File: config.mk
export PLATFORM = ihp-sg13g2
export DESIGN_NAME = secuenciador_multiciclo
export DESIGN_NICKNAME = d
export VERILOG_FILES = /design/src/rtl/secuenciador_multiciclo.sv
export SDC_FILE = /design/constraint.sdc
export NUM_CORES = 1
export LEC_CHECK = 0
export BUFFER_PORTS_ARGS = -buffer_cell sg13g2_buf_2
export CORE_ASPECT_RATIO = 1.75
export CORE_MARGIN = 18
export CORE_UTILIZATION = 55
export CTS_BUF_LIST = sg13g2_buf_2
export DETAILED_ROUTE_END_ITERATION = 16
export PLACE_DENSITY_LB_ADDON = 0.25
export SYNTH_ARGS = -nofsm -noshare
export SYNTH_HDL_FRONTEND = slang
export SYNTH_SLANG_ARGS = --single-unit
File: constraint.sdc
create_clock -name clk -period 2.3 [get_ports clk]
set_clock_uncertainty 0.2 [all_clocks]
set_input_delay 0.345 -clock clk [delete_from_list [all_inputs] [get_ports clk]]
set_output_delay 0.345 -clock clk [all_outputs]
set_load 0.01 [all_outputs]
File: src/rtl/secuenciador_multiciclo.sv
// ---------------------------------------------------------------------------
// secuenciador_multiciclo
//
// Multicycle control sequencer for an RV32 subset (lui, add/sub, addi, load,
// store, beq). It steps a shared datapath through FETCH, DECODE, EXEC, MEM
// and WB, and shares one instruction/data memory port through a
// mem_req/mem_ready handshake. It also keeps a retired-instruction counter
// and a sticky trap. The trap fires on an illegal opcode or when memory
// fails to answer in time.
//
// Ports
//   clk          system clock, rising edge
//   rst_n        synchronous active-low reset
//   run          enable, looked at only between instructions
//   opcode       opcode field of the instruction register
//   funct7_5     instr[30]: add (0) / sub (1) for R-type
//   cero         ALU zero flag
//   mem_ready    memory finishes the current request this cycle
//   mem_req      memory request
//   mem_we       memory write (only meaningful with mem_req)
//   addr_sel     memory address: 0 = PC, 1 = ALU result
//   ir_wr        load the instruction register
//   pc_wr        update PC (marks the retire cycle)
//   pc_sel       PC source: 0 = PC+4, 1 = branch target
//   reg_wr       register file write
//   alu_sub      ALU subtract
//   alu_b_sel    ALU B: 00 = rs2, 01 = I-imm, 10 = S-imm
//   wb_sel       writeback: 00 = U-imm, 01 = ALU, 10 = memory
//   trap         sticky fault flag
//   trap_cause   0 = illegal opcode, 1 = memory timeout
//   state        current FSM state code
//   instr_count  retired-instruction count (wraps)
// ---------------------------------------------------------------------------
module secuenciador_multiciclo #(
   parameter int MEM_TIMEOUT = 15,
   parameter int CNT_W       = 32
) (
   input  logic             clk,
   input  logic             rst_n,
   input  logic             run,
   input  logic [6:0]       opcode,
   input  logic             funct7_5,
   input  logic             cero,
   input  logic             mem_ready,
   output logic             mem_req,
   output logic             mem_we,
   output logic             addr_sel,
   output logic             ir_wr,
   output logic             pc_wr,
   output logic             pc_sel,
   output logic             reg_wr,
   output logic             alu_sub,
   output logic [1:0]       alu_b_sel,
   output logic [1:0]       wb_sel,
   output logic             trap,
   output logic             trap_cause,
   output logic [2:0]       state,
   output logic [CNT_W-1:0] instr_count
);

   localparam int WAIT_W = $clog2(MEM_TIMEOUT + 1);

   typedef enum logic [2:0] {
      IDLE   = 3'd0,
      FETCH  = 3'd1,
      DECODE = 3'd2,
      EXEC   = 3'd3,
      MEM    = 3'd4,
      WB     = 3'd5,
      TRAP   = 3'd6
   } state_t;

   typedef enum logic [2:0] {
      CL_NONE   = 3'd0,
      CL_LUI    = 3'd1,
      CL_R      = 3'd2,
      CL_ADDI   = 3'd3,
      CL_LOAD   = 3'd4,
      CL_STORE  = 3'd5,
      CL_BRANCH = 3'd6
   } cls_t;

   localparam logic [6:0] OP_LUI    = 7'b0110111;
   localparam logic [6:0] OP_R      = 7'b0110011;
   localparam logic [6:0] OP_ADDI   = 7'b0010011;
   localparam logic [6:0] OP_LOAD   = 7'b0000011;
   localparam logic [6:0] OP_STORE  = 7'b0100011;
   localparam logic [6:0] OP_BRANCH = 7'b1100011;

   state_t            state_q;
   state_t            state_d;
   cls_t              cls_q;
   cls_t              dec_cls;
   logic              f7_q;
   logic [WAIT_W-1:0] wait_cnt;
   logic              timeout;
   logic              retire_next;
   logic              trap_set;
   logic              trap_cause_set;

   // Map the raw opcode to an instruction class. CL_NONE marks an illegal
   // opcode. The class is only latched in DECODE.
   always_comb begin
      dec_cls = CL_NONE;
      unique case (opcode)
         OP_LUI:    dec_cls = CL_LUI;
         OP_R:      dec_cls = CL_R;
         OP_ADDI:   dec_cls = CL_ADDI;
         OP_LOAD:   dec_cls = CL_LOAD;
         OP_STORE:  dec_cls = CL_STORE;
         OP_BRANCH: dec_cls = CL_BRANCH;
         default:   dec_cls = CL_NONE;
      endcase
   end

   // A timeout fires in the cycle that would be the MEM_TIMEOUT-th
   // consecutive wait cycle. mem_ready in that same cycle counts as
   // completion, not as a timeout.
   assign timeout = !mem_ready && (wait_cnt == WAIT_W'(MEM_TIMEOUT - 1));

   // After a retire, run decides between the next fetch and idling.
   assign retire_next = run;

   // Next-state and strobe decode. Every strobe defaults to 0 so that each
   // state only lists what it drives. The rst_n gate at the end keeps
   // strobes quiet while reset is held, even if the reset arrives in the
   // middle of an instruction.
   always_comb begin
      state_d        = state_q;
      mem_req        = 1'b0;
      mem_we         = 1'b0;
      addr_sel       = 1'b0;
      ir_wr          = 1'b0;
      pc_wr          = 1'b0;
      pc_sel         = 1'b0;
      reg_wr         = 1'b0;
      alu_sub        = 1'b0;
      alu_b_sel      = 2'b00;
      wb_sel         = 2'b00;
      trap_set       = 1'b0;
      trap_cause_set = 1'b0;

      unique case (state_q)
         IDLE: begin
            if (run) state_d = FETCH;
         end

         FETCH: begin
            mem_req  = 1'b1;
            addr_sel = 1'b0;
            if (mem_ready) begin
               ir_wr   = 1'b1;
               state_d = DECODE;
            end else if (timeout) begin
               state_d        = TRAP;
               trap_set       = 1'b1;
               trap_cause_set = 1'b1;
            end
         end

         DECODE: begin
            if (dec_cls == CL_NONE) begin
               state_d        = TRAP;
               trap_set       = 1'b1;
               trap_cause_set = 1'b0;
            end else begin
               state_d = EXEC;
            end
         end

         EXEC: begin
            unique case (cls_q)
               CL_R: begin
                  alu_b_sel = 2'b00;
                  alu_sub   = f7_q;
                  state_d   = WB;
               end
               CL_ADDI: begin
                  alu_b_sel = 2'b01;
                  state_d   = WB;
               end
               CL_LUI: begin
                  state_d = WB;
               end
               CL_LOAD: begin
                  alu_b_sel = 2'b01;
                  state_d   = MEM;
               end
               CL_STORE: begin
                  alu_b_sel = 2'b10;
                  state_d   = MEM;
               end
               CL_BRANCH: begin
                  // beq retires right here: the ALU compares rs1-rs2 and
                  // the zero flag picks the PC source.
                  alu_b_sel = 2'b00;
                  alu_sub   = 1'b1;
                  pc_wr     = 1'b1;
                  pc_sel    = cero;
                  state_d   = retire_next ? FETCH : IDLE;
               end
               default: begin
                  state_d        = TRAP;
                  trap_set       = 1'b1;
                  trap_cause_set = 1'b0;
               end
            endcase
         end

         MEM: begin
            // The ALU keeps computing the address, so B stays on the
            // immediate chosen in EXEC for the whole access.
            mem_req   = 1'b1;
            addr_sel  = 1'b1;
            mem_we    = (cls_q == CL_STORE);
            alu_b_sel = (cls_q == CL_STORE) ? 2'b10 : 2'b01;
            if (mem_ready) begin
               if (cls_q == CL_STORE) begin
                  pc_wr   = 1'b1;
                  pc_sel  = 1'b0;
                  state_d = retire_next ? FETCH : IDLE;
               end else begin
                  state_d = WB;
               end
            end else if (timeout) begin
               state_d        = TRAP;
               trap_set       = 1'b1;
               trap_cause_set = 1'b1;
            end
         end

         WB: begin
            reg_wr = 1'b1;
            pc_wr  = 1'b1;
            pc_sel = 1'b0;
            unique case (cls_q)
               CL_LUI:  wb_sel = 2'b00;
               CL_LOAD: wb_sel = 2'b10;
               default: wb_sel = 2'b01;
            endcase
            state_d = retire_next ? FETCH : IDLE;
         end

         TRAP: begin
            state_d = TRAP;
         end

         default: begin
            state_d = IDLE;
         end
      endcase

      if (!rst_n) begin
         mem_req   = 1'b0;
         mem_we    = 1'b0;
         addr_sel  = 1'b0;
         ir_wr     = 1'b0;
         pc_wr     = 1'b0;
         pc_sel    = 1'b0;
         reg_wr    = 1'b0;
         alu_sub   = 1'b0;
         alu_b_sel = 2'b00;
         wb_sel    = 2'b00;
      end
   end

   // State register, class latch, wait counter, sticky trap and the retire
   // counter. The wait counter restarts on every state change, so FETCH and
   // MEM each get their own full timeout budget.
   always_ff @(posedge clk) begin
      if (!rst_n) begin
         state_q     <= IDLE;
         cls_q       <= CL_NONE;
         f7_q        <= 1'b0;
         wait_cnt    <= '0;
         trap        <= 1'b0;
         trap_cause  <= 1'b0;
         instr_count <= '0;
      end else begin
         state_q <= state_d;

         if (state_q == DECODE) begin
            cls_q <= dec_cls;
            f7_q  <= funct7_5;
         end

         if (state_d != state_q) begin
            wait_cnt <= '0;
         end else if ((state_q == FETCH || state_q == MEM) && !mem_ready) begin
            wait_cnt <= wait_cnt + WAIT_W'(1);
         end

         if (trap_set) begin
            trap       <= 1'b1;
            trap_cause <= trap_cause_set;
         end

         if (pc_wr) begin
            instr_count <= instr_count + CNT_W'(1);
         end
      end
   end

   assign state = state_q;

endmodule

File: ihp-sg13g2_excerpts/config.mk
# Excerpt of ihp-sg13g2/config.mk
# The design's config.mk overrides what is set with ?=.
export DONT_USE_CELLS += \
sg13g2_lgcp_1 \
sg13g2_sighold \
sg13g2_slgcp_1 \
sg13g2_dfrbp_2
export IO_PLACER_V ?= Metal2
export IO_PLACER_H ?= Metal3
export CORE_MARGIN ?= 17.5
export PLACE_DENSITY ?= 0.65
export MIN_ROUTING_LAYER    ?= Metal2
export MAX_ROUTING_LAYER    ?= Metal5
File: ihp-sg13g2_excerpts/tech.lef
# Excerpt of ihp-sg13g2/lef/sg13g2_tech.lef
LAYER Metal1
  TYPE ROUTING ;
  DIRECTION HORIZONTAL ;
  PITCH 0.42 ;
  WIDTH 0.16 ;
END Metal1
LAYER Metal2
  TYPE ROUTING ;
  DIRECTION VERTICAL ;
  PITCH 0.48 ;
  WIDTH 0.20 ;
END Metal2
LAYER Metal3
  TYPE ROUTING ;
  DIRECTION HORIZONTAL ;
  PITCH 0.42 ;
  WIDTH 0.20 ;
END Metal3
LAYER Metal4
  TYPE ROUTING ;
  DIRECTION VERTICAL ;
  PITCH 0.48 ;
  WIDTH 0.20 ;
END Metal4
LAYER Metal5
  TYPE ROUTING ;
  DIRECTION HORIZONTAL ;
  PITCH 0.42 ;
  WIDTH 0.20 ;
END Metal5
# Excerpt of ihp-sg13g2/lef/sg13g2_stdcell.lef
SITE CoreSite
  CLASS CORE ;
  SIZE 0.48 BY 3.78 ;
END CoreSite
File: ihp-sg13g2_excerpts/setRC.tcl
# Excerpt of ihp-sg13g2/setRC.tcl
# kohm/um and pF/um, for estimates until the routed wires are extracted.
set_layer_rc -layer Metal2 -resistance 2.53519E-03 -capacitance 1.69121E-04
set_layer_rc -layer Metal3 -resistance 1.54329E-03 -capacitance 1.82832E-04
set_layer_rc -layer Metal4 -resistance 6.31424E-04 -capacitance 1.66454E-04
set_layer_rc -layer Metal5 -resistance 6.84051E-04 -capacitance 8.57431E-05
set_wire_rc -signal -resistance 2.07259E-03 -capacitance 1.73072E-04
set_wire_rc -clock -resistance 2.48603E-03 -capacitance 1.44812E-04
File: ihp-sg13g2_excerpts/cells.lib
/* An excerpt, not the whole library; the values are those that the flow read. It holds, for a
   selection of cell families, the type with the most instances after synthesis of run 1. Some cells
   of the worst setup path after synthesis of run 1 are included. Delay tables are given for some
   arcs of that path. Where several tables fit an arc's edges, the slowest sets its delay; tables
   that set no delay on this path are left out. Other cells, attributes and tables are omitted. */
/* ihp-sg13g2/lib/sg13g2_stdcell_typ_1p20V_25C.lib */
library (sg13g2_stdcell_typ_1p20V_25C) {
  delay_model : table_lookup;
  capacitive_load_unit (1,pf);
  leakage_power_unit : "1pW";
  time_unit : "1ns";
  voltage_unit : "1V";
  nom_temperature : 25;
  nom_voltage : 1.2;
  operating_conditions (sg13g2_stdcell_typ_1p20V_25C) {
    process : 1;
    temperature : 25;
    voltage : 1.2;
  }
  lu_table_template (TIMING_DELAY_7x7ds1) {
    variable_1 : input_net_transition;
    variable_2 : total_output_net_capacitance;
  }
  cell (sg13g2_a22oi_1) {
    area : 10.8486;
    pin (Y) {
      direction : "output";
      function : "!((A1*A2)+(B1*B2))";
      timing () {
        related_pin : "B2";
        timing_sense : negative_unate;
        timing_type : combinational;
        when : "(A1 * !A2)";
        cell_fall (TIMING_DELAY_7x7ds1) {
          index_1 ("0.0186, 0.0966, 0.174, 0.3294, 0.6408, 1.263, 2.5074");
          index_2 ("0.001, 0.0234, 0.039, 0.0648, 0.108, 0.18, 0.3");
          values ( \
            "0.0346027, 0.128508, 0.192537, 0.297978, 0.474808, 0.768829, 1.25867", \
            "0.0598503, 0.170419, 0.23514, 0.340913, 0.517417, 0.811947, 1.30177", \
            "0.0741788, 0.206527, 0.275347, 0.382694, 0.559502, 0.853616, 1.34394", \
            "0.0935818, 0.263053, 0.343488, 0.461037, 0.642365, 0.936887, 1.42612", \
            "0.1207, 0.346919, 0.449692, 0.590871, 0.795374, 1.10384, 1.59528", \
            "0.156251, 0.466003, 0.601299, 0.786018, 1.0386, 1.39681, 1.92503", \
            "0.202641, 0.623543, 0.812434, 1.06019, 1.39482, 1.84742, 2.47895" \
          );
        }
      }
    }
    pin (A1) {
      direction : "input";
      capacitance : 0.00310361;
    }
    pin (A2) {
      direction : "input";
      capacitance : 0.00309569;
    }
    pin (B1) {
      direction : "input";
      capacitance : 0.00303787;
    }
    pin (B2) {
      direction : "input";
      capacitance : 0.00301539;
    }
  }
  cell (sg13g2_dfrbpq_1) {
    area : 48.9888;
    cell_leakage_power : 510.516;
    pin (Q) {
      direction : "output";
      function : "IQ";
    }
    pin (CLK) {
      direction : "input";
      capacitance : 0.00276968;
    }
    pin (D) {
      direction : "input";
      capacitance : 0.00141962;
    }
    pin (RESET_B) {
      direction : "input";
      capacitance : 0.00508666;
    }
    ff (IQ,IQN) {
      clear : "RESET_B'";
      clocked_on : "CLK";
      next_state : "D";
    }
  }
  cell (sg13g2_inv_1) {
    area : 5.4432;
    cell_leakage_power : 63.0032;
    pin (Y) {
      direction : "output";
      function : "!(A)";
    }
    pin (A) {
      direction : "input";
      capacitance : 0.00286745;
    }
  }
  cell (sg13g2_nand2b_1) {
    area : 9.072;
    pin (Y) {
      direction : "output";
      function : "!(!A_N*B)";
      timing () {
        related_pin : "B";
        timing_sense : negative_unate;
        timing_type : combinational;
        cell_fall (TIMING_DELAY_7x7ds1) {
          index_1 ("0.0186, 0.0966, 0.174, 0.3294, 0.6408, 1.263, 2.5074");
          index_2 ("0.001, 0.0234, 0.039, 0.0648, 0.108, 0.18, 0.3");
          values ( \
            "0.0378554, 0.132506, 0.196462, 0.302053, 0.478916, 0.773413, 1.26427", \
            "0.0611691, 0.167966, 0.232847, 0.338875, 0.515902, 0.81089, 1.30158", \
            "0.0754259, 0.198831, 0.266945, 0.37446, 0.551809, 0.846785, 1.33795", \
            "0.0940075, 0.24977, 0.326231, 0.441276, 0.622631, 0.918241, 1.40941", \
            "0.118875, 0.329258, 0.423382, 0.556032, 0.754215, 1.0608, 1.55492", \
            "0.15409, 0.447406, 0.570418, 0.737968, 0.97323, 1.31611, 1.83709", \
            "0.205912, 0.609021, 0.783527, 1.00924, 1.31097, 1.72908, 2.32408" \
          );
        }
      }
    }
    pin (A_N) {
      direction : "input";
      capacitance : 0.00224218;
    }
    pin (B) {
      direction : "input";
      capacitance : 0.00302537;
    }
  }
  cell (sg13g2_nor2_1) {
    area : 7.2576;
    cell_leakage_power : 82.9235;
    pin (Y) {
      direction : "output";
      function : "!(A+B)";
      timing () {
        related_pin : "B";
        timing_sense : negative_unate;
        timing_type : combinational;
        cell_rise (TIMING_DELAY_7x7ds1) {
          index_1 ("0.0186, 0.0966, 0.174, 0.3294, 0.6408, 1.263, 2.5074");
          index_2 ("0.001, 0.0234, 0.039, 0.0648, 0.108, 0.18, 0.3");
          values ( \
            "0.0354437, 0.167884, 0.257977, 0.406183, 0.654438, 1.06774, 1.75696", \
            "0.0583183, 0.203188, 0.293381, 0.442158, 0.690831, 1.10461, 1.79402", \
            "0.0706742, 0.236449, 0.327929, 0.476635, 0.725244, 1.14, 1.82824", \
            "0.0875366, 0.294866, 0.395804, 0.54924, 0.798443, 1.21217, 1.90141", \
            "0.110238, 0.382659, 0.507416, 0.682432, 0.944948, 1.36212, 2.05097", \
            "0.139966, 0.503209, 0.664244, 0.885028, 1.19355, 1.64636, 2.34522", \
            "0.178398, 0.659607, 0.878351, 1.16965, 1.5666, 2.11326, 2.89652" \
          );
        }
      }
    }
    pin (A) {
      direction : "input";
      capacitance : 0.00304068;
    }
    pin (B) {
      direction : "input";
      capacitance : 0.00291906;
    }
  }
  cell (sg13g2_xnor2_1) {
    area : 14.5152;
    cell_leakage_power : 194.767;
    pin (Y) {
      direction : "output";
      function : "!(A^B)";
    }
    pin (A) {
      direction : "input";
      capacitance : 0.00562179;
    }
    pin (B) {
      direction : "input";
      capacitance : 0.00508831;
    }
  }
}
# Cells and area after synthesis of run 1, for the excerpt's cell types
# cell_type n area_um2
set synth_cell_usage {}
lappend synth_cell_usage {nor2_1 51 370.1}
lappend synth_cell_usage {dfrbpq_1 45 2204.5}
lappend synth_cell_usage {xnor2_1 29 420.9}
lappend synth_cell_usage {inv_1 23 125.2}
lappend synth_cell_usage {nand2b_1 12 108.9}
lappend synth_cell_usage {a22oi_1 7 75.9}
lappend synth_cell_usage {{other types (26)} 164 1642.0}
lappend synth_cell_usage {{all cells} 331 4947.6}

# Worst setup path after synthesis of run 1, arc by arc
# OpenSTA, ideal clock, no wires.
dict set report synth_path_start {
  kind {input to output}
  port_arrival_ns 0.3450
}
# cell_type pins edge_in_out in_slew_ns load_pF arc_delay_ns t_out_ns
set synth_arcs {}
lappend synth_arcs {buf_2 A->X rise->rise 0.0000 0.0270 0.0869 0.4319}
lappend synth_arcs {nand2b_1 B->Y rise->fall 0.0652 0.0121 0.1023 0.5342}
lappend synth_arcs {nor2_1 B->Y fall->rise 0.0857 0.0031 0.0684 0.6026}
lappend synth_arcs {a22oi_1 B2->Y rise->fall 0.0573 0.0074 0.0762 0.6788}
lappend synth_arcs {buf_2 A->X fall->fall 0.0863 0.0326 0.1358 0.8146}
lappend synth_arcs {buf_4 A->X fall->fall 0.0626 0.0304 0.1041 0.9187}
lappend synth_arcs {nor2_1 B->Y fall->rise 0.0390 0.0100 0.0959 1.0146}
dict set report synth_capture {
  t_arrival_ns 1.0146
  t_required_ns 1.7550
  setup_slack_ns 0.7404
}

==> results of run 1 <==
==> cell usage in the layout (no fill, tap or decap), types with 7 or more instances in the layout <==
cell | netlist | layout
nand4_1 | 11 | 11
buf_2 | 4 | 70
tiehi | 1 | 45
and2_1 | 7 | 7
buf_1 | 9 | 19
nand3_1 | 9 | 9
a22oi_1 | 7 | 7
nor4_1 | 10 | 10
nor2_1 | 51 | 51
dfrbpq_1 | 45 | 45
nand2b_1 | 12 | 12
a21oi_1 | 19 | 19
xnor2_1 | 29 | 29
inv_1 | 23 | 26
nand2_1 | 20 | 20
o21ai_1 | 19 | 19
nor3_1 | 15 | 15
==> worst max-delay path: cells and delay by family (launching register included) <==
| kind | cells | cell delay (ns) |
|---|---|---|
| compound gates | 2 | 0.26 |
| buf+inv | 3 | 0.40 |
| flops | 1 | 0.25 |
| simple gates | 2 | 0.26 |
==> how the worst max path moves through the flow <==
stage          startpoint             end  slack, ns  cells past startpoint
3_3_place_gp    mem_ready  instr_count[6]       0.54                     10
4_1_cts          cls_q[2]           pc_wr       0.30                      7
3_5_place_dp    mem_ready  instr_count[4]       0.46                     10
5_1_grt          cls_q[2]           pc_wr       0.16                      8
6_report         cls_q[2]           pc_wr       0.32                      7
2_1_floorplan   mem_ready           pc_wr       0.74                      7
==> layer usage <==
layer	GRT usage, %	share of wire (%)
Metal3	10.4	36
Metal5	0	0
Metal2	22.6	58
Metal4	0.450	5.1
==> registers in the layout, summed over array words and instances, names as in the netlist <==
register and count:
trap_cause 1, wait_cnt 4, state 3, trap 1, cls_q 3, instr_count 32, f7_q 1
==> synthesized netlist by cell type, drive strengths merged <==
cell	number
dfrbpq	45
nand2b	12
nand4	11
or4	1
mux2	2
nand2	20
nand3b	4
tiehi	1
nor4	11
nor2	52
xor2	4
a22oi	7
and3	3
a21oi	19
and2	7
or3	3
a21o	5
nor2b	3
o21ai	19
a221oi	2
buf	15
nand3	9
xnor2	29
and4	5
or2	3
nor3	16
inv	23
==> power by group <==
| group | switching [mW] | internal [mW] | total, mW |
|---|---|---|---|
| combinational | 0.0776 | 0.0442 | 0.122 |
| clock | 0.164 | 0.0814 | 0.246 |
| sequential | 0.00824 | 1.06 | 1.07 |
| total | 0.250 | 1.19 | 1.44 |
==> cell type report <==
| type | count | share of cell area [%] |
|---|---|---|
| clock inverters | 3 | 0.276 |
| clock buffers | 9 | 1.38 |
| inverters | 23 | 2.11 |
| multi-input cells | 247 | 41.9 |
| repair buffers | 80 | 11.7 |
| tie cells | 45 | 5.51 |
| flip-flops and latches | 45 | 37.2 |
==> cells by family (layout without fill, tap and decap cells) <==
kind of cell / Yosys count / in the layout
simple gates: 160 / 160
compound gates: 52 / 52
flops: 45 / 45
buf+inv: 38 / 115
xor+xnor: 33 / 33
mux: 2 / 2
other cells: 1 / 45
==> results.md, run 1 <==
- Final Cycle Share: 86.1%
- Max stage delay on crit path: around 0.25 ns
- Seq. cell area: ~2200 um2
- Clock slew seen by the registers of the worst setup and hold paths: 0.07 ns
- All-Layer GR Usage: under 10%
- CP Capture Type: output pin
- R2R setup slack: approximately 0.50 ns
- Dpl cells: 440
- Routed Metal4 length: slightly below 500 um
- Die height: around 160 um
- Postcts setup bufs: 0
- Post-synth top area cell: dfrbpq_1
- Number of global-route vias before repair: ~2500
- P per Cell Area: 242 nW/um2
- Unrepaired setup endpoints after global routing: no
- Worst flop-to-flop path startpoint: cls_q[2]
- Mux contribution to synthesized area: less than 1%
- Worst EP required: roughly 1.8 ns
- Normalized max-slew margin: 85.1%
- Final setup vio count: 0
- Port Buffers: a little over 60
- Post-route ant nets: 0
- RePlAce Congestion: approximately 0.5
- FILL cells: 432
- Initial core utilization: 57.6%
- Clk Latency, worst-skew pair: between 0.2 and 0.3 ns
- Area delta synth->final: 19.8%
- Most frequent CP cell: buf_1
- # Taps: 0
- N_diodes: 0
- R2r worst-path depth: 9
- Die area: roughly 17000 um2
- CP max stage cell: dfrbpq_1
- Status: complete, no violations
- CTS tree: built
- Worst-path fanout max: 7
- Post-Route Utilization: just under 70%
- Post-synthesis cell count: between 300 and 400
- Compound-cell area share of the yosys netlist: roughly a tenth
- Share of cells above drive strength 1: 16.2%
- Metal3 routed WL: 3490 um
- Max Cap Viol: 0
- Clock sinks: 45
- Final nets: between 400 and 500
- Drt total wl: about 9600 um
- DR DRC count: 0
- Routed length per instance: ~21 um
- FF+latch count, synth: 45
- Mean Syn Cell Area: 14.9 um2
- CTS resizes: 0
- Register area share after synthesis: between 40 and 50%
- Placed instance area: between 5000 and 6000 um2
- Hold-fix buffers at CTS: 0
- Largest net degree at the start of global routing: 9
- Startpoint types: flop
- Initial antenna violation count: 0
- WP data arrival: 1.44 ns
- Min cycle time layout: 1.98 ns
- Unique masters post-synth: 32
- Post-synth top area share: 44.6%
- Worst slack at placement: ~0.46 ns
- Max-fanout violation count: 0
- Post-DR vias/cell: 5.75
- CTS Buf Count: 9
- Maximum clock rate: ~500 MHz
- Hold slack final: 0.118 ns
- Hold Path Stages: 4
- Crit Path Class: reg -> out
- Largest family of logic cells by synthesized area: simple AND/OR/NAND/NOR gates
- Synth area leaders: dfrbpq_1, xnor2_1, nor2_1
- DRT iter0 DRCs: ~120
- Root Driver: buf_2
- Metal2 WL: ~5600 um
- HP Start: opcode[6]
- Reg2reg end: instr_count[4]
- Die X: 108 um
- Design Power: approximately 1.4 mW
- Fin Setup TNS: 0 ns
- Slew Viols, Final: 0
- HPWL Detailed: 7770 um
- Area of the multi-input gates: around 2500 um2
- Leakage power: roughly 190 nW
- Non-Filler Instances: around 450
- IO Pins: slightly above 60
- Ys Warns: 1
- Worst-path cell chain: nand3b_1 > o21ai_1 > a22oi_1 > buf_1 > buf_1 > nor2_1 > buf_2
- Worst Tran Pin Value: between 0.3 and 0.4 ns
- Final WS setup: around 0.32 ns
- Total congestion overflow: 0
- H-tree levels: 3
- WHS Endpoint: cls_q[0]
- DR vias: around 2600
- Clk buf depth: 2
- # rows: 32
- Worst hold path type: in -> reg
- First-pass GRT wire length: 15700 um
- Max VDD drop: 2230 uV
- Xor/xnor cell area share of the yosys netlist: under 10%
- Final Hold Viols: 0
- DRT Pass-1 Iters: 4
- Simple-Gate Fraction of Synth Area: between 20 and 30%
- Mapped cell area: 4950 um2
- Core area: roughly 8600 um2
- Post-route cell area: 5930 um2
Note: power is estimated with default switching activity, not from simulation.
==> run 2: changes to the inputs <==
--- a/config.mk
+++ b/config.mk
@@ -12,6 +12,7 @@
 export CTS_BUF_LIST = sg13g2_buf_2
 export DETAILED_ROUTE_END_ITERATION = 16
 export PLACE_DENSITY_LB_ADDON = 0.25
+export REMOVE_ABC_BUFFERS = 1
 export SYNTH_ARGS = -nofsm -noshare
 export SYNTH_HDL_FRONTEND = slang
 export SYNTH_SLANG_ARGS = --single-unit
==> results.md, run 2 (same netlist as run 1, synthesis figures left out) <==
- Total congestion overflow: 0 (unchanged)
- Initial antenna violation count: 0 (unchanged)
- Clock slew seen by the registers of the worst setup and hold paths: 0.08 ns (was 0.07 ns)
- RePlAce Congestion: 0.562 (was 0.502)
- Maximum clock rate: 475 MHz (was 505 MHz)
- First-pass GRT wire length: 15800 um (was 15700 um)
- Area delta synth->final: 19.8% (unchanged)
- N_diodes: 0 (unchanged)
- DRT Pass-1 Iters: 5 (was 4)
- Initial core utilization: 57.6% (unchanged)
- P per Cell Area: 242 nW/um2 (about the same)
- Post-route cell area: 5930 um2 (unchanged)
- Core area: 8590 um2 (unchanged)
- Leakage power: 185 nW (was 192 nW)
- Worst-path fanout max: 8 (was 7)
- Die X: 108 um (unchanged)
- Clk Latency, worst-skew pair: 0.25 ns (about the same)
- Hold-fix buffers at CTS: 0 (unchanged)
- Post-DR vias/cell: 5.64 (was 5.75)
- Placed instance area: 5830 um2 (unchanged)
- Number of global-route vias before repair: 2484 (was 2545)
- Share of cells above drive strength 1: 16.2% (unchanged)
- CP Capture Type: output pin (unchanged)
- IO Pins: 62 (unchanged)
- FILL cells: 457 (was 432)
- Root Driver: buf_2 (unchanged)
- CTS resizes: 0 (unchanged)
- DR DRC count: 0 (unchanged)
- CP max stage cell: dfrbpq_1 (unchanged)
- Port Buffers: 61 (unchanged)
- Max stage delay on crit path: 0.23 ns (was 0.25 ns)
- Worst hold path type: in -> reg (unchanged)
- Post-route ant nets: 0 (unchanged)
- Most common cell after layout, fill and taps aside: buf_2 (unchanged)
- Final Hold Viols: 0 (unchanged)
- Clock sinks: 45 (unchanged)
- Fin Setup TNS: 0 ns (unchanged)
- Most frequent cells in the layout: buf_2, nor2_1, dfrbpq_1, tiehi, xnor2_1 (unchanged)
- Max Cap Viol: 0 (unchanged)
- Largest registers: instr_count x32, wait_cnt x4 (unchanged)
- CTS Buf Count: 9 (unchanged)
- Max-fanout violation count: 0 (unchanged)
- Normalized max-slew margin: 85.4% (was 85.1%)
- Max VDD drop: 3740 uV (was 2230 uV)
- HPWL Detailed: 8060 um (was 7770 um)
- Status: complete, no violations (unchanged)
- DR vias: 2548 (was 2597)
- Final Cycle Share: 91.6% (was 86.1%)
- Crit Path Class: reg -> out (unchanged)
- Final nets: 464 (unchanged)
- CP Buf/Inv Count: 3 (unchanged)
- Top reg by flops: instr_count (unchanged)
- Metal3 GRT Util: 10.5% (was 10.4%)
- WP data arrival: 1.56 ns (was 1.44 ns)
- Final setup vio count: 0 (unchanged)
- # rows: 32 (unchanged)
- GR Util Metal4: 0.318% (was 0.450%)
- Die area: 17400 um2 (unchanged)
- Unrepaired setup endpoints after global routing: no (unchanged)
- Routed length per instance: 21.7 um (was 21.2 um)
- Drt total wl: 9810 um (was 9580 um)
- DRT iter0 DRCs: 204 (was 123)
- Slew Viols, Final: 0 (unchanged)
- # Taps: 0 (unchanged)
- Largest register FFs: 32 (unchanged)
- Worst Tran Pin Value: 0.367 ns (was 0.372 ns)
- Startpoint types: flop (unchanged)
- Clk buf depth: 2 (unchanged)
- Worst EP required: 1.75 ns (about the same)
- Largest net degree at the start of global routing: 9 (unchanged)
- Grt peak-use layer: Metal2 (unchanged)
- CTS tree: built (unchanged)
- H-tree levels: 3 (unchanged)
- Postcts setup bufs: 0 (unchanged)
- Worst-path cell chain: buf_1 > nand3b_1 > o21ai_1 > a22oi_1 > buf_1 > nor2_1 > buf_2 (was nand3b_1 > o21ai_1 > a22oi_1 > buf_1 > buf_1 > nor2_1 > buf_2)
- Most frequent CP cell: buf_1 (unchanged)
- Critical path's top delay family: buffers and inverters (unchanged)
- GR Layer Usage Metal2: 22.7% (was 22.6%)
- All-Layer GR Usage: 8.07% (about the same)
- Min cycle time layout: 2.11 ns (was 1.98 ns)
- Die height: 161 um (unchanged)
## run 2: power by group
part,internal (mW),switching [mW]
registers,1.06,0.00817
clock network,0.0814,0.162
logic,0.0443,0.0785
## run 2: worst reg2reg max path, stage by stage, from the launching register on
cell and delay [ns]:
dfrbpq_1 0.23, buf_1 0.13, nand3b_1 0.20, o21ai_1 0.14, a22oi_1 0.22, buf_1 0.16
buf_1 0.13, nor4_1 0.20, xnor2_1 0.13, nor2_1 0.04
## run 2: cell type report
| type | count | area, um2 | share of cell area, % |
|---|---|---|---|
| timing repair buffer | 80 | 691 | 11.7 |
| clock inverter | 3 | 16.3 | 0.276 |
| tie | 45 | 327 | 5.51 |
| sequential | 45 | 2200 | 37.2 |
| clock buffer | 9 | 81.6 | 1.38 |
| inverter | 23 | 125 | 2.11 |
| multi-input combinational | 247 | 2480 | 41.9 |
## run 2: path summary, 6_finish.rpt
check | start | to | slack [ns] | depth (start not counted)
worst min register to register | trap | trap | 0.12 | 2
worst max register to register | cls_q[0] | instr_count[10] | 0.40 | 9
worst max-delay path | cls_q[0] | pc_wr | 0.19 | 7
worst min-delay path | opcode[6] | cls_q[0] | 0.1 | 4
## run 2: layer usage
layer   vias to the layer above  routed length (um)  part of all wire, %
Metal5                        -                   0                    0
Metal4                        0                 588                  6.0
Metal3                      106                3520                   36
Metal2                     1086                5700                   58
Metal1                     1356                   -                    -
## run 2: stage by stage
step | setup slack, ns | utilization (%) | std cells | hold WS (ns) | total power [mW]
after global routing | 0.00786 | 69.0 | 452 | 0.0935 | 1.48
after floorplan | 0.404 | - | 360 | 0.117 | 1.16
final | 0.193 | 69.0 | 452 | 0.0964 | 1.44
after global placement | 0.535 | 67.8 | 440 | 0.107 | 1.21
after detailed placement | 0.459 | 67.8 | 440 | 0.113 | 1.21
after CTS | 0.173 | 69.0 | 452 | 0.0819 | 1.44
==> run 3: changes to the inputs <==
--- a/config.mk
+++ b/config.mk
@@ -8,9 +8,11 @@
 export BUFFER_PORTS_ARGS = -buffer_cell sg13g2_buf_2
 export CORE_ASPECT_RATIO = 1.75
 export CORE_MARGIN = 18
-export CORE_UTILIZATION = 55
+export CORE_UTILIZATION = 51
 export CTS_BUF_LIST = sg13g2_buf_2
+export CTS_CLUSTER_SIZE = 4
 export DETAILED_ROUTE_END_ITERATION = 16
+export GPL_ROUTABILITY_DRIVEN = 1
 export PLACE_DENSITY_LB_ADDON = 0.25
 export REMOVE_ABC_BUFFERS = 1
 export SYNTH_ARGS = -nofsm -noshare
==> constraint.sdc (replaced) <==
create_clock -name clk -period 1.9 [get_ports clk]
set_clock_uncertainty 0.2 [all_clocks]
set_input_delay 0.285 -clock clk [delete_from_list [all_inputs] [get_ports clk]]
set_output_delay 0.285 -clock clk [all_outputs]
set_load 0.01 [all_outputs]
==> results.md, run 3 (same netlist as run 1, synthesis figures left out) <==
- Post-route ant nets: 0 (unchanged)
- HP Start: opcode[6] (unchanged)
- All-Layer GR Usage: 7.72% (was 8.07%)
- RePlAce Congestion: 0.517 (was 0.562)
- DRT iter0 DRCs: 152 (was 204)
- Post-DR vias/cell: 5.59 (was 5.64)
- Max Cap Viol: 0 (unchanged)
- Final Cycle Share: between 90% and 100%
- Clock slew seen by the registers of the worst setup and hold paths: 0.07 ns (was 0.08 ns)
- Worst hold path type: in -> reg (unchanged)
- Clk buf depth: 2 (unchanged)
- Worst Tran Pin Value: 0.295 ns (was 0.367 ns)
- Number of global-route vias before repair: 2465 (was 2484)
- DR DRC count: 0 (unchanged)
- R2R setup slack: 0.22 ns (was 0.40 ns)
- Max-fanout violation count: 0 (unchanged)
- Worst slack at placement: 0.204 ns (was 0.459 ns)
- Placed instance area: 5860 um2 (was 5830 um2)
- WP data arrival: 1.27 ns (was 1.56 ns)
- Crit Path Class: reg -> out (unchanged)
- Fin Setup TNS: 0 ns (unchanged)
- Worst-path fanout max: 8 (unchanged)
- Leakage power: 231 nW (was 185 nW)
- Dpl cells: 444 (was 440)
- Slew Viols, Final: 0 (unchanged)
- Worst flop-to-flop path startpoint: cls_q[1] (was cls_q[0])
- Most common cell after layout, fill and taps aside: buf_2 (unchanged)
- Area of the multi-input gates: 2480 um2 (about the same)
- Normalized max-slew margin: 88.2% (was 85.4%)
- H-tree levels: 3 (unchanged)
- Total congestion overflow: 0 (unchanged)
- Final setup vio count: 0 (unchanged)
- CP Capture Type: output pin (unchanged)
- HPWL Detailed: 7850 um (was 8060 um)
- Initial core utilization: 52.1% (was 57.6%)
- Area delta synth->final: 21.7% (was 19.8%)
- Post-Route Utilization: 63.4% (was 69.0%)
- Die X: 110 um (was 108 um)
- Top reg by flops: instr_count (unchanged)
- DR vias: 2578 (was 2548)
- # rows: 34 (was 32)
- Final WS setup: 0.142 ns (was 0.193 ns)
- Port Buffers: 61 (unchanged)
- Drt total wl: 9800 um (was 9810 um)
- Largest register FFs: 32 (unchanged)
- N_diodes: 0 (unchanged)
- Startpoint types: flop (unchanged)
- Most frequent cells in the layout: buf_2, nor2_1, tiehi (was buf_2, nor2_1, dfrbpq_1, tiehi, xnor2_1)
- Min cycle time layout: between 1.5 and 2 ns
- Worst EP required: 1.41 ns (was 1.75 ns)
- FILL cells: 552 (was 457)
- Die area: 18400 um2 (was 17400 um2)
- Hold-fix buffers at CTS: 0 (unchanged)
- Final Hold Viols: 0 (unchanged)
- Status: complete, no violations (unchanged)
- First-pass GRT wire length: 15700 um (was 15800 um)
- Design Power: 1.75 mW (was 1.44 mW)
- Clk Latency, worst-skew pair: 0.27 ns (was 0.25 ns)
- IO Pins: 62 (unchanged)
- Root Driver: buf_2 (unchanged)
- Die height: 166 um (was 161 um)
- Largest net degree at the start of global routing: 9 (unchanged)
- Core area: 9500 um2 (was 8590 um2)
- Non-Filler Instances: 461 (was 452)
- Routed length per instance: 21.3 um (was 21.7 um)
- CTS tree: built (unchanged)
- Max VDD drop: 2780 uV (was 3740 uV)
- Maximum clock rate: about 570 MHz
- Post-route cell area: 6020 um2 (was 5930 um2)
- Hold slack final: 0.0312 ns (was 0.0964 ns)
- Seq. cell area: 2210 um2 (was 2200 um2)
- Share of cells above drive strength 1: 18.4% (was 16.2%)
- # Taps: 0 (unchanged)
- Initial antenna violation count: 0 (unchanged)
- P per Cell Area: 290 nW/um2 (was 242 nW/um2)
- DRT Pass-1 Iters: 4 (was 5)
- Clock sinks: 45 (unchanged)
- CTS Buf Count: 9 (unchanged)
- Critical path origin: cls_q[1] (was cls_q[0])
- Final nets: 473 (was 464)
- Largest registers: instr_count x32, wait_cnt x4 (unchanged)
[run 3: cell count changes in the layout (fill, tap and decap cells not counted), sizes merged]
cell  change
buf       +9
[run 3: routing by layer]
layer   vias to the layer above  routed length, um  GRT usage, %
Metal2                     1132               5760          23.1
Metal5                        -                  0             0
Metal1                     1374                  -             -
Metal3                       72               3650          9.53
Metal4                        0                385             0
[run 3: worst max-delay path: stages, from the launching register on]
cell,delay [ns]
dfrbpq_2,0.21
buf_2,0.10
nand3b_1,0.14
inv_1,0.08
a22oi_1,0.10
buf_2,0.11
buf_2,0.11
nor2_1,0.07
buf_2,0.09
[run 3: final cells by class]
class,instances,share of cell area [%]
multi-input cells,247,41.3
flip-flops and latches,45,36.7
repair buffers,89,12.8
tie cells,45,5.42
inverters,23,2.11
clock buffers,9,1.36
clock inverters,3,0.271
[run 3: final timing paths]
kind,depth (start not counted),end
hold / removal,4,cls_q[0]
hold reg to reg,2,trap
setup reg to reg,10,instr_count[14]
setup / recovery,8,pc_wr
[run 3: what timing repair did]
action	in CTS	in global routing
setup buffers	2	3
resized for setup	2	6
endpoints found under the setup margin	1	2
endpoints found under the hold margin	0	0
pin swaps	1	3
[run 3: report_power, final]
group / internal [mW] / switching [mW]
clock: 0.0984 / 0.202
combinational: 0.0565 / 0.0942
sequential: 1.29 / 0.0106
